## src/rtl/xnor_cmp_sched_pkg.sv

```systemverilog
// Shared types for the two-requester XNOR comparator scheduler.
package xnor_cmp_sched_pkg;

  typedef enum logic [1:0] {
    IDLE = 2'd0,
    RUN  = 2'd1,
    DONE = 2'd2
  } state_t;

  localparam logic REQ_ID0 = 1'b0;
  localparam logic REQ_ID1 = 1'b1;

endpackage

```

## src/rtl/xnor_struct.sv

```systemverilog
// Single-bit equality cell built from a gate primitive.
module xnor_struct (
  input  logic x,
  input  logic y,
  output logic z
);

  xnor u_xnor (z, x, y);

endmodule

```

## src/rtl/xnor_cmp_sched.sv

```systemverilog
// Round-robin scheduler that compares one requester's operands bit-serially
// through a single shared XNOR cell and reports the per-bit equality mask.
module xnor_cmp_sched
  import xnor_cmp_sched_pkg::*;
#(
  parameter int WIDTH = 8
) (
  input  logic             clk,
  input  logic             rst_n,
  input  logic             req0,
  input  logic [WIDTH-1:0] a0,
  input  logic [WIDTH-1:0] b0,
  input  logic             req1,
  input  logic [WIDTH-1:0] a1,
  input  logic [WIDTH-1:0] b1,
  output logic             gnt0,
  output logic             gnt1,
  output logic             busy,
  output logic             done,
  output logic             done_id,
  output logic             eq,
  output logic [WIDTH-1:0] mask
);

  localparam int IDX_W = (WIDTH > 1) ? $clog2(WIDTH) : 1;
  localparam logic [IDX_W-1:0] LAST_IDX = IDX_W'(WIDTH - 1);

  state_t           state;
  logic [IDX_W-1:0] idx;
  logic [WIDTH-1:0] cap_a;
  logic [WIDTH-1:0] cap_b;
  logic [WIDTH-1:0] working_mask;
  logic [WIDTH-1:0] mask_hold;
  logic             eq_hold;
  logic             done_id_hold;
  logic             owner;
  logic             last_served;
  logic             winner;
  logic             start;
  logic             bit_z;

  // NOTE: every variable written in always_comb gets a default first so no latch is inferred.
  always_comb begin
    winner = REQ_ID0;
    if (req0 && req1) winner = (last_served == REQ_ID0) ? REQ_ID1 : REQ_ID0;
    else if (req1)    winner = REQ_ID1;
  end

  // The grant is visible in the same IDLE cycle that captures the operands.
  assign start = rst_n && (state == IDLE) && (req0 || req1);
  assign gnt0  = start && (winner == REQ_ID0);
  assign gnt1  = start && (winner == REQ_ID1);
  assign busy  = rst_n && (start || (state != IDLE));
  assign done  = (state == DONE);

  // Results are live during DONE and then held until the next DONE.
  assign mask    = (state == DONE) ? working_mask  : mask_hold;
  assign eq      = (state == DONE) ? &working_mask : eq_hold;
  assign done_id = (state == DONE) ? owner         : done_id_hold;

  xnor_struct u_cell (
    .x (cap_a[idx]),
    .y (cap_b[idx]),
    .z (bit_z)
  );

  // NOTE: sequential state uses non-blocking assignments so all registers update together at the edge.
  always_ff @(posedge clk) begin
    if (!rst_n) begin
      state        <= IDLE;
      idx          <= '0;
      cap_a        <= '0;
      cap_b        <= '0;
      working_mask <= '0;
      mask_hold    <= '0;
      eq_hold      <= 1'b0;
      done_id_hold <= 1'b0;
      owner        <= REQ_ID0;
      last_served  <= REQ_ID1;
    end else begin
      case (state)
        IDLE: begin
          if (req0 || req1) begin
            cap_a       <= (winner == REQ_ID1) ? a1 : a0;
            cap_b       <= (winner == REQ_ID1) ? b1 : b0;
            owner       <= winner;
            last_served <= winner;
            idx         <= '0;
            state       <= RUN;
          end
        end
        RUN: begin
          working_mask[idx] <= bit_z;
          if (idx == LAST_IDX) state <= DONE;
          else                 idx   <= idx + 1'b1;
        end
        DONE: begin
          mask_hold    <= working_mask;
          eq_hold      <= &working_mask;
          done_id_hold <= owner;
          state        <= IDLE;
        end
        default: state <= IDLE;
      endcase
    end
  end

endmodule

```

## config.mk

```make
export PLATFORM = asap7
export DESIGN_NAME = xnor_cmp_sched
export DESIGN_NICKNAME = d
export VERILOG_FILES = /design/src/rtl/xnor_cmp_sched_pkg.sv /design/src/rtl/xnor_struct.sv /design/src/rtl/xnor_cmp_sched.sv
export SDC_FILE = /design/constraint.sdc
export NUM_CORES = 1
export LEC_CHECK = 0
export BUFFER_PORTS_ARGS = -buffer_cell BUFx4_ASAP7_75t_R
export CORE_ASPECT_RATIO = 2
export CORE_MARGIN = 1.2
export CORE_UTILIZATION = 46
export CORNER = WC
export DETAILED_ROUTE_END_ITERATION = 8
export MAX_ROUTING_LAYER = M5
export PLACE_DENSITY_LB_ADDON = 0.05
export SLEW_MARGIN = 20
export SYNTH_ARGS = -nofsm -noshare
export SYNTH_HDL_FRONTEND = slang
export SYNTH_SLANG_ARGS = --single-unit
```

## constraint.sdc

```tcl
# times in ps, capacitances in fF
create_clock -name clk -period 340 [get_ports clk]
set_input_delay 17 -clock clk [delete_from_list [all_inputs] [get_ports clk]]
set_output_delay 17 -clock clk [all_outputs]
set_load 1 [all_outputs]
```

After elaboration in Yosys (flattened, before gate mapping)
Cells that the tools add are included.

Flip-flop bits (word level): 41. Bits of input ports: 36. Word-level logic and storage cells: 58. Output and inout port bits: 14.

Equal/unequal tests: 6. Muxes and demuxes: 21. Add/sub/neg operators: 1. Bitwise operators: 2. Order comparisons: 2. Reductions and logical operators: 16.

Operators by type and width (count): 8-bit two-way mux (3); 8-bit bitwise mux (1); 1-bit two-way mux (8); 8-bit AND reduction (1); 1-bit logical AND (7); 1-bit binary-select mux with 3-bit select (2); 3-bit two-way mux (2); 3-bit case mux with 2 select lines (1); 3-bit by 4-bit < comparator with 1-bit output (second input constant) (1); 2-bit two-way mux (2); 2-bit != test (second input constant) (2); 2-bit case mux with 2 select lines (1); 2-bit AND reduction (2); 2-bit nonzero test (2); 3-bit by 1-bit adder with 3-bit output (second input constant) (1); 1-bit demux with 3-bit select (1); 3-bit equality test (second input constant) (1); 3-bit by 1-bit >= comparator with 1-bit output (second input constant) (1); 3-bit AND reduction (1); 2-bit by 1-bit equality test with 1-bit output (second input constant) (1); 2-bit equality test (second input constant) (1); 2-bit logical NOT (1); 1-bit logical OR (2); 2-bit by 1-bit != test with 1-bit output (second input constant) (1); other kinds (2) (2).

Longest topological paths before layout
Gate-level depths: netlist (run 1).

Depth after elaboration: 5. Gate-level depth with buffers: 8. Depth with buffers taken out: 5.

By module
From an unflattened synthesis (run 1), not the netlist that was laid out.

Cells, all modules: 266. Area total of the unflattened synthesis: 34.496 sq um.

Modules (own cells, without submodules): xnor_cmp_sched (cells each 265, instances 1, area each 34.321 sq um, seq. area each 11.956 sq um); xnor_struct (cells each 1, instances 1, area each 0.175 sq um, seq. area each 0.000 sq um).

Worst setup path before layout (run 1)
No wires, ideal clock.

Kind: register to register. Start: reg idx[0]. End: reg working_mask[5]. Required time: 331.8 ps. Arrival: 373.3 ps. Path slack: -41.5 ps. Stages on the path, launching flop included: 8. Buffers on the path: 3. Library setup time: 8.2 ps. Clock period less this slack: 381.5 ps. Path through: DFFHQNx1 BUFx6f BUFx12f OA211x2 OR3x1 AO221x2 AO32x1 BUFx3.

Word-level cells in the longest chain between the ends: 5. Elaborated cells between the ends (all ways): 11. Classes of those cells: order compare (2); mux (7); bitwise (1); reduce/logical (1).

Ends and longest elaborated chain: start, declared (RTL line xnor_cmp_sched.sv:29) `logic [IDX_W-1:0] idx;`; start signal, assigned (RTL line xnor_cmp_sched.sv:95) `else idx <= idx + 1'b1;`; 3-bit by 4-bit < comparator with 1-bit output (implied by the code) / 3-bit by 1-bit >= comparator with 1-bit output (equally long branches) (RTL line xnor_cmp_sched.sv:93) `working_mask[idx] <= bit_z;`; 1-bit logical AND (implied by the code) (RTL line xnor_cmp_sched.sv:93); 1-bit two-way mux (implied by the code) (RTL line xnor_cmp_sched.sv:93); 1-bit demux with 3-bit select (RTL line xnor_cmp_sched.sv:93); 8-bit bitwise mux * (RTL line xnor_cmp_sched.sv:93); end signal, assigned by index (RTL line xnor_cmp_sched.sv:93); end, declared (RTL line xnor_cmp_sched.sv:32) `logic [WIDTH-1:0] working_mask;`.

Mark *: on every way between the ends. The rest lies on a longest branch, timed or not. The select of a mux whose other input is x is not followed. A chain may end at the register's enable or synchronous reset.

Worst setup path in the final report (run 1)
Start: reg state[1]. End: reg cap_a[3].

Word-level cells in the longest chain between the ends: 2.

Ends and longest elaborated chain: start, declared (RTL line xnor_cmp_sched.sv:28) `state_t state;`; start signal, assigned (RTL line xnor_cmp_sched.sv:70) `state <= IDLE;`; start signal, assigned (RTL line xnor_cmp_sched.sv:89) `state <= RUN;`; start signal, assigned (RTL line xnor_cmp_sched.sv:94) `if (idx == LAST_IDX) state <= DONE;`; 2-bit logical NOT (RTL line xnor_cmp_sched.sv:81) `case (state)`; 2-bit AND reduction (no line); end signal, assigned (RTL line xnor_cmp_sched.sv:84) `cap_a <= (winner == REQ_ID1) ? a1 : a0;`; end, declared (RTL line xnor_cmp_sched.sv:30) `logic [WIDTH-1:0] cap_a;`.

No other way between the ends.

==> flow_summary.toml, run 1 <==
[power_and_ir_drop]
leakagePower_nw = 649
powerDensity_nw_per_um2 = 5850
ir_worst_vdd_v = 0.00139

[layout]
post_layout_nonfiller_instances = 443
multi_input_comb_area_sq_um = 18.5
syn2layout_area_growth_pct = 28.8
utilization_pct = 61.8
postLayoutCellArea_sq_um = 44.8
fraction_of_layout_instances_using_a_drive_strength_above_1_pct = 53.5
fill_cells = 436
final_nets = 390
num_antenna_cells = 0
sequential_cell_area_sq_um = 12.0
layout.cells.most_common_list = "DFFHQNx1_ASAP7_75t_R, BUFx4_ASAP7_75t_R, AND2x2_ASAP7_75t_R"

[sta]
clock_skew_ps = 7.11
worst_slew_margin_rel_pct = 68.4
timing_worst_slew_pin_value_ps = 101
layout_min_cycle_time_ps = 373
finalHoldViolCount = 0
setup_slack_ps = -32.7
rsz0062_at_grt = "true"
report.final.setup_viol = 36
setup_total_negative_slack_ps = -728
final_slew_violations = 0
fin_crit_sh_pct = 110
max_clock_freq_mhz = 2680

[drt]
drtIter0Drc = 41
routed.top_layer = "M5"
detail_route.drc_violations = 0
vias_per_cell = 5.70
m4_wire_length_microns = 22
routed_wirelength_microns = 708
detail_route.wirelength.m2_microns = 219
routed-wl-m3_microns = 426
wl_per_cell_microns = 1.60
final_antenna_net_count = 0
num_vias = 2527
dr.pass1.iters = 2

[yosys]
synthesis.nets = 324
ys_seq_area_share_pct = 34.4
synthDominantCellAreaShare_pct = 34.4
post-synth-top-area-cell = "DFFHQNx1_ASAP7_75t_R"
synth_top_cells_by_area = "DFFHQNx1_ASAP7_75t_R, AND2x2_ASAP7_75t_R, OA211x2_ASAP7_75t_R, BUFx2_ASAP7_75t_R, OR3x1_ASAP7_75t_R"
post_synth_instance_area_sq_um = 34.8
ys.warnings.count = 1
netlist-cell-type-count = 25
avg_synthesized_cell_area_sq_um = 0.121
syn-instance-count = 288
number_of_storage_elements_in_the_synthesis_netlist = 41

[critical_path]
setup.worst_path.class = "reg2reg"
crit_path_start_kind = "flop"
critPathMaxFanout = 8
worst_ep_required_time_ps = 419
worst-endpoint-arrival_ps = 451
worst_setup_path_end_kind = "flop"

[clocking]
ctsRootBufferMaster = "BUFx4_ASAP7_75t_R"
cts_tree = "done"
tritoncts_num_sinks = 41
buffers_from_clock_root_to_sink_at_most = 2
worst_setup_hold_path_clk_slew_ps = 38
cts.htree.levels = 2
cts-buffers-inserted = 5
clk_latency_ps = 83

[place]
hpwl_microns = 539
placedCellCount = 407
pre_cts_slack_ps = -17.6
place.port_buffers = 49
postPlaceCellArea_sq_um = 40.7
gp_routability_congestion = 0.514

[run_status]
status = "finished, violations left"
violations = "setup timing"

[global_route]
grt_remaining_overflow = 0
globalRouteTotalUtil_pct = 9.60
largest_net_degree_at_the_start_of_global_routing = 38
grt_pass1_vias = 2623
grt_pass1_wl_mm = 1.14

[floorplanning]
dieArea_sq_um = 126
start_util_pct = 48.0
dieWidth_microns = 8.55
core_area_sq_um = 72.5
io-pin-count = 50
number_of_placement_rows = 44
die_height_microns = 14.7

[worst_hold_path]
worst_hold_path_type = "in2reg"

[job]
max_capacitance_violation_total = 0
[cells in the mapped netlist]
master	number
AND2x2_ASAP7_75t_R	41
DFFHQNx1_ASAP7_75t_R	41
BUFx2_ASAP7_75t_R	28
OA211x2_ASAP7_75t_R	25
OR3x1_ASAP7_75t_R	20
INVx1_ASAP7_75t_R	19
NAND2x1_ASAP7_75t_R	19
NOR2x1_ASAP7_75t_R	18
AND3x1_ASAP7_75t_R	14
AO21x1_ASAP7_75t_R	11
AOI21x1_ASAP7_75t_R	11
AO32x1_ASAP7_75t_R	9
BUFx3_ASAP7_75t_R	9
OA21x2_ASAP7_75t_R	3
OAI21x1_ASAP7_75t_R	3
AND4x1_ASAP7_75t_R	2
AO221x2_ASAP7_75t_R	2
BUFx12f_ASAP7_75t_R	2
BUFx6f_ASAP7_75t_R	2
NOR3x1_ASAP7_75t_R	2
OR4x1_ASAP7_75t_R	2
OR4x2_ASAP7_75t_R	2
BUFx4f_ASAP7_75t_R	1
BUFx5_ASAP7_75t_R	1
XOR2x2_ASAP7_75t_R	1
[per-layer routing]
layer	GRT usage, %	up-vias
M4	1.51	35
M5	3.57	0
M1	-	1092
M6	-	0
M2	11.7	1330
M7	-	-
M3	18.2	70
[worst paths after layout]
check	cells past startpoint	slack (ps)	to	from
max	6	-33	cap_a[3]	state[1]
max reg2reg	6	-33	cap_a[3]	state[1]
min reg2reg	2	104	mask_hold[3]	mask_hold[3]
min	2	17	eq_hold	rst_n
[cells by family after synthesis]
logic type | after synthesis | synth area share [%]
xor+xnor | 1 | 0.461
compound gates | 64 | 20.7
buf+inv | 62 | 13.5
flops | 41 | 34.4
simple gates | 120 | 30.9
[power by group]
part / total, mW / switching (mW) / internal, mW
sequential: 0.124 / 0.00364 / 0.120
combinational: 0.0676 / 0.0281 / 0.0389
clock: 0.0706 / 0.0382 / 0.0324
[what timing repair did]
item,4_1_cts,5_1_grt
hold endpoints to repair,1,0
setup endpoints to repair,22,39
setup buffers,16,7
pin swaps,14,12
hold buffers,2,0
cloned,1,2
resized for setup,25,17
[registers in the layout, indices dropped and copies added (netlist names)]
register / cells
state: 2
last_served: 1
owner: 1
cap_a: 8
mask_hold: 8
idx: 3
eq_hold: 1
working_mask: 8
done_id_hold: 1
cap_b: 8
[final cells by class]
type / count / share of cell area, %
Clock inverter: 2 / 0.326
Multi-Input combinational cell: 185 / 41.3
Sequential cell: 41 / 26.7
Tap cell: 88 / 5.73
Inverter: 19 / 1.92
Timing Repair Buffer: 102 / 22.5
Clock buffer: 6 / 1.60
[stage by stage]
| stage | power [mW] | hold slack, ps |
|---|---|---|
| after floorplan | 0.181 | 29.8 |
| after global placement | 0.190 | 75.0 |
| after detailed placement | 0.190 | 76.0 |
| after CTS | 0.261 | 16.2 |
| after global routing | 0.270 | 16.4 |
| final | 0.262 | 16.7 |
[critical path, stage by stage, from the launching register on]
cell and delay [ps]:
DFFHQNx1_ASAP7_75t_R 92, INVx2_ASAP7_75t_R 24, BUFx2_ASAP7_75t_R 38, OR3x2_ASAP7_75t_R 75, BUFx6f_ASAP7_75t_R 41, OR3x1_ASAP7_75t_R 44
OA211x2_ASAP7_75t_R 54
No activity file was read; power rests on OpenSTA's default activity.
==> run 2, diff against run 1 <==
- ABC_AREA: unset -> 1
- BUFFER_PORTS_ARGS: -buffer_cell BUFx4_ASAP7_75t_R -> -buffer_cell BUFx2_ASAP7_75t_R
- CORE_MARGIN: 1.2 -> unset
==> run 2 against run 1 <==
  * The flow still finishes with violations (setup timing)
  * Sequential power hardly changed
  * Via count decreased by 11%
  * Clock skew is 1.9 ps lower
  * Cell area fell by 4.8%
  * Sequential share of layout area rose by 1.4 points
  * Final cell count down 3.2%
  * Global-route usage shrank 0.076 points
  * Non-clock buffer count decreased by 12
  * Clock power fell by 10%
  * Die area shrank 10%
  * Register-to-register slack better by 21 ps
  * Count of clock-buffer cells in the layout up 1
  * Critical path type is now reg2out
==> flow_summary.toml, run 2 <==
[power_and_ir_drop]
report.power.total_mw = 0.256
powerDensity_nw_per_um2 = 5990
ir_worst_vdd_v = 0.00169
leakagePower_nw = 586

[clocking]
cts-buffers-inserted = 5
clk_latency_ps = 81
cts.htree.levels = 2
cts_tree = "done"
ctsRootBufferMaster = "BUFx4_ASAP7_75t_R"
tritoncts_num_sinks = 41
worst_setup_hold_path_clk_slew_ps = 36
buffers_from_clock_root_to_sink_at_most = 2

[critical_path]
critical-path-slowest-cell = "DFFHQNx1_ASAP7_75t_R"
crit_path_max_incr_delay_ps = 91
critical-path-top-delay-family = "buffers and inverters"
worst-endpoint-arrival_ps = 359
critical_path.cell_chain = "BUFx3, NAND2x1, BUFx3, OR3x1, AND2x2, BUFx2"
cp_num_buf_inv = 3
r2r_start = "idx[0]"
setup.worst_path.class = "reg2out"
worstSetupStartpoint = "state[0]"
worst_ep_required_time_ps = 323
timing.critical_path.mode_cell = "BUFx3_ASAP7_75t_R"
critPathMaxFanout = 2
worst_setup_path_end_kind = "primary output"
crit_path_start_kind = "flop"

[drt]
wl_per_cell_microns = 1.48
drtIter0Drc = 19
routed_wirelength_microns = 637
detail_route.drc_violations = 0
final_antenna_net_count = 0
vias_per_cell = 5.26
dr.pass1.iters = 2
num_vias = 2258

[yosys]
post-synth-top-area-cell = "DFFHQNx1_ASAP7_75t_R"
syn-instance-count = 275
netlist-cell-type-count = 25
yosys.area_share.xor_xnor_pct = 0.480
synth_fa_ha_area_share_pct = 0
commonest_cells_in_the_netlist = "DFFHQNx1_ASAP7_75t_R, AND2x2_ASAP7_75t_R, NOR2x1_ASAP7_75t_R"
avg_synthesized_cell_area_sq_um = 0.121
synthesis.nets = 311
synth_top_cells_by_area = "DFFHQNx1_ASAP7_75t_R, AND2x2_ASAP7_75t_R, NOR2x1_ASAP7_75t_R, AO21x1_ASAP7_75t_R, OA211x2_ASAP7_75t_R"
synth_comb_area_leader = "simple AND/OR/NAND/NOR gates"
async_reset_ff_share_pct = 0
synthDominantCellAreaShare_pct = 35.8
synth-compound-area-share_pct = 24.9
synth_most_common_cell = "DFFHQNx1_ASAP7_75t_R"
number_of_storage_elements_in_the_synthesis_netlist = 41
post_synth_instance_area_sq_um = 33.4
ys_seq_area_share_pct = 35.8
ys.warnings.count = 1
postSynth.topFlopCell = "DFFHQNx1_ASAP7_75t_R"
synthSimpleGateAreaFrac_pct = 26.5

[sta]
clock_skew_ps = 5.25
fin_crit_sh_pct = 111
setup_total_negative_slack_ps = -605
report.final.setup_viol = 40
worst_slew_margin_rel_pct = 70.5
timing_worst_slew_pin_value_ps = 94.3
max_clock_freq_mhz = 2660
finalHoldViolCount = 0
rsz0062_at_grt = "true"
final_slew_violations = 0
setup_slack_ps = -36.2
layout_min_cycle_time_ps = 376

[run_status]
violations = "setup timing"
status = "finished, violations left"

[layout]
syn2layout_area_growth_pct = 27.6
postLayoutCellArea_sq_um = 42.6
num_antenna_cells = 0
utilization_pct = 59.9
fraction_of_layout_instances_using_a_drive_strength_above_1_pct = 50.1
final_nets = 376
layout.cells.most_common_list = "BUFx2_ASAP7_75t_R, DFFHQNx1_ASAP7_75t_R, AND2x2_ASAP7_75t_R"
layout.cells.most_common = "BUFx2_ASAP7_75t_R"

[global_route]
globalRouteTotalUtil_pct = 9.52
grt_pass1_vias = 2399
grt_pass1_wl_mm = 1.03
grt_remaining_overflow = 0
largest_net_degree_at_the_start_of_global_routing = 19

[floorplanning]
die_height_microns = 14.1
start_util_pct = 46.9
io-pin-count = 50
dieArea_sq_um = 113
number_of_placement_rows = 44
dieWidth_microns = 8.03
core_area_sq_um = 71.2

[place]
place.port_buffers = 49
gp_routability_congestion = 0.511
hpwl_microns = 480
postPlaceCellArea_sq_um = 38.2

[worst_hold_path]
worst_hold_path_type = "in2reg"
min-delay-start = "b0[6]"

[job]
max_capacitance_violation_total = 0
-- run 2: cell count changes after synthesis, sizes merged, moves of 2 or more --
cell	previous run	this run
AO21	11	32
OA211	25	17
OR3	20	8
AND3	14	6
AO32	9	0
NOR2	18	33
BUF	43	33
AO221	2	0
AND2	41	29
INV	19	23
OAI21	3	15
NOR3	2	0
OR4	4	1
-- run 2: metrics by stage --
stage	hold WS, ps	std cells	worst slack (ps)
4_1_cts	6.99	420	-39.4
3_3_place_gp	76.5	396	-5.88
5_1_grt	4.05	429	-52.5
2_1_floorplan	66.1	275	-12.2
6_report	9.31	429	-36.2
3_5_place_dp	78.5	396	-6.54
-- run 2: cell families (layout without fill, tap and decap cells) --
family / Yosys count / after routing
compound gates: 79 / 79
xor+xnor: 1 / 1
buf+inv: 56 / 122
flops: 41 / 41
simple gates: 98 / 98
-- run 2: worst reg2reg max path, stage delays in order, from the launching register on --
cell and delay, ps:
DFFHQNx1_ASAP7_75t_R 91, BUFx6f_ASAP7_75t_R 46, INVx6_ASAP7_75t_R 22, NOR2x2_ASAP7_75t_R 17, OAI21x1_ASAP7_75t_R 23, AOI21x1_ASAP7_75t_R 20, NOR2x1_ASAP7_75t_R 21, XOR2x2_ASAP7_75t_R 63
AOI21x1_ASAP7_75t_R 26
-- run 2: layout make-up --
class                   count  area, sq um
fillers                   421         28.6
multi-input cells         178         17.7
flip-flops and latches     41         12.0
repair buffers             90         8.33
well taps                  88         2.57
inverters                  23         1.21
clock buffers               7        0.700
repair inverters            1        0.117
clock inverters             1       0.0729
-- run 2: worst paths after layout --
path / slack (ps) / cells past startpoint / end
setup / recovery: -36 / 6 / busy
hold / removal: 9 / 3 / cap_b[6]
setup reg to reg: -11 / 8 / working_mask[1]
hold reg to reg: 101 / 2 / working_mask[3]
-- run 2: repair_timing --
| item | in CTS | in global routing |
|---|---|---|
| endpoints found under the hold margin | 1 | 0 |
| gates cloned | 2 | 5 |
| pin swaps | 5 | 4 |
| resized for setup | 33 | 17 |
| setup buffers | 13 | 4 |
| setup endpoints to repair | 23 | 42 |
| hold buffers | 1 | 0 |
-- run 2: report_power, final --
| part | switching, mW | leakage [nW] | internal (mW) |
|---|---|---|---|
| sequential | 0.00530 | 110 | 0.120 |
| combinational | 0.0297 | 464 | 0.0363 |
| clock | 0.0351 | 12.1 | 0.0282 |
| total | 0.0701 | 586 | 0.185 |
-- run 2: routing by layer --
layer | GRT usage (%) | routed length (microns) | share of wire, % | vias up
M1 | - | - | - | 1012
M7 | - | 0 | 0 | -
M2 | 11.8 | 201 | 32 | 1152
M5 | 3.54 | 31 | 4.9 | 0
M6 | - | 0 | 0 | 0
M3 | 18.0 | 381 | 60 | 68
M4 | 1.80 | 22 | 3.5 | 26
==> run 3, diff against run 2 <==
- CTS_BUF_LIST: unset -> BUFx4_ASAP7_75t_R
- REMOVE_ABC_BUFFERS: unset -> 1
==> run 3 against run 2 <==
  * The flow still finishes with violations (setup timing)
  * Via count hardly changed
  * Clock skew decreased by 0.51 ps
  * Sequential cell count unchanged
  * Non-clock buffer count decreased by 9
  * Fmax rose by 1.5%
  * Sequential share of layout area up 0.83 points
  * Total power shrank 3.2%
  * Global-route usage fell by 0.42 points
  * First-iteration DRC count stayed put
  * Die area is the same
  * Critical path type unchanged
  * Highest routed layer unchanged
==> flow_summary.toml, run 3 (synthesis results as in run 2) <==
[critical_path]
critPathMaxFanout = 4
setup.worst_path.class = "reg2out"
crit_path_start_kind = "flop"
critical_path.cell_chain = "INVx2, NOR2x2, NAND2x1, OR3x1, OAI21x1, BUFx2"
critical-path-slowest-cell = "DFFHQNx1_ASAP7_75t_R"
crit_path_max_incr_delay_ps = 94
worst_setup_path_end_kind = "primary output"
worst-endpoint-arrival_ps = 354
worst_ep_required_time_ps = 323

[power_and_ir_drop]
ir_worst_vdd_v = 0.00205
leakagePower_nw = 553
powerDensity_nw_per_um2 = 5970

[place]
pre_cts_slack_ps = -11.5
place.port_buffers = 49
postPlaceCellArea_sq_um = 37.7
hpwl_microns = 444
gp_routability_congestion = 0.503

[sta]
worst_slew_margin_rel_pct = 69.8
report.final.setup_viol = 24
final_slew_violations = 0
finalHoldViolCount = 0
fin_crit_sh_pct = 109
setup_total_negative_slack_ps = -468
timing_worst_slew_pin_value_ps = 96.7
layout_min_cycle_time_ps = 371
clock_skew_ps = 4.74
rsz0062_at_grt = "true"
max_clock_freq_mhz = 2700
setup_slack_ps = -30.8

[drt]
wl_per_cell_microns = 1.45
vias_per_cell = 5.40
detail_route.drc_violations = 0
final_antenna_net_count = 0
num_vias = 2257
drtIter0Drc = 19
routed_wirelength_microns = 606
dr.pass1.iters = 2

[global_route]
grt_util_m2_pct = 11.3
grt_remaining_overflow = 0
grt_pass1_vias = 2464
grt.m3_usage_pct = 17.0
grt.busiest_layer = "M3"
grt_pass1_wl_mm = 1.01
global_route.usage.m4_pct = 1.91
globalRouteTotalUtil_pct = 9.11
largest_net_degree_at_the_start_of_global_routing = 27

[floorplanning]
start_util_pct = 46.9
dieArea_sq_um = 113
die_height_microns = 14.1
number_of_placement_rows = 44
dieWidth_microns = 8.03
core_area_sq_um = 71.2
io-pin-count = 50

[layout]
fraction_of_layout_instances_using_a_drive_strength_above_1_pct = 49.4
postLayoutCellArea_sq_um = 41.4
layout.cells.most_common_list = "BUFx2_ASAP7_75t_R, DFFHQNx1_ASAP7_75t_R, AND2x2_ASAP7_75t_R"
multi_input_comb_area_sq_um = 17.7
syn2layout_area_growth_pct = 24.0
sequential_cell_area_sq_um = 12.0
fill_cells = 450
layout.cells.most_common = "BUFx2_ASAP7_75t_R"
num_antenna_cells = 0
utilization_pct = 58.1
final_nets = 366

[clocking]
cts.htree.levels = 2
ctsRootBufferMaster = "BUFx4_ASAP7_75t_R"
buffers_from_clock_root_to_sink_at_most = 2
cts-buffers-inserted = 5
clk_latency_ps = 81
tritoncts_num_sinks = 41
worst_setup_hold_path_clk_slew_ps = 36
cts_tree = "done"

[worst_hold_path]
worst_hold_path_type = "in2reg"

[run_status]
status = "finished, violations left"
violations = "setup timing"

[job]
max_capacitance_violation_total = 0
==> run 3: layout make-up <==
cell class                      instances  area share (%)
Clock inverter                          2           0.317
Multi-Input combinational cell        178            42.7
Inverter                               23            3.10
Tap cell                               88            6.20
Timing Repair Buffer                   81            17.5
Sequential cell                        41            28.9
Clock buffer                            5            1.23
==> run 3: path summary, 6_finish.rpt <==
path,slack [ps],startpoint,depth (start not counted),to
worst max register to register,-20,state[0],9,working_mask[5]
worst min register to register,99,working_mask[3],2,working_mask[3]
worst min-delay path,9,b0[0],3,cap_b[0]
worst max-delay path,-31,state[0],6,eq
==> run 3: worst max-delay path, delay by kind of cell (launching register included) <==
kind	cells	cell delay (ps)
DFF	1	94
AOI/OAI and AO/OA	1	16
and+or+nand+nor	3	105
buffers and inverters	2	57
==> run 3: power by group <==
part / switching (mW) / total, mW / leakage (nW) / internal, mW
combinational: 0.0290 / 0.0636 / 433 / 0.0342
clock: 0.0352 / 0.0576 / 10.0 / 0.0224
sequential: 0.00555 / 0.126 / 110 / 0.120
==> run 3: layer usage <==
| metal | share of wire, % | wire (microns) |
|---|---|---|
| M7 | 0 | 0 |
| M6 | 0 | 0 |
| M3 | 59 | 357 |
| M5 | 5.6 | 34 |
| M4 | 3.1 | 19 |
| M2 | 32 | 195 |
==> run 3: metrics by stage <==
stage                     hold slack (ps)  std cells  total power [mW]
after detailed placement             79.3        392             0.184
after CTS                            6.56        414             0.243
after global routing                 3.38        418             0.256
after floorplan                      17.5        242             0.171
after global placement               78.8        392             0.184
final                                9.18        418             0.247
==> run 3: repair_timing <==
| item | in CTS | in global routing |
|---|---|---|
| endpoints found under the setup margin | 22 | 42 |
| pin swaps | 4 | 12 |
| hold endpoints to repair | 6 | 0 |
| hold buffers | 1 | 0 |
| resized for setup | 29 | 23 |
| setup buffers | 12 | 1 |
| cloned | 2 | 3 |
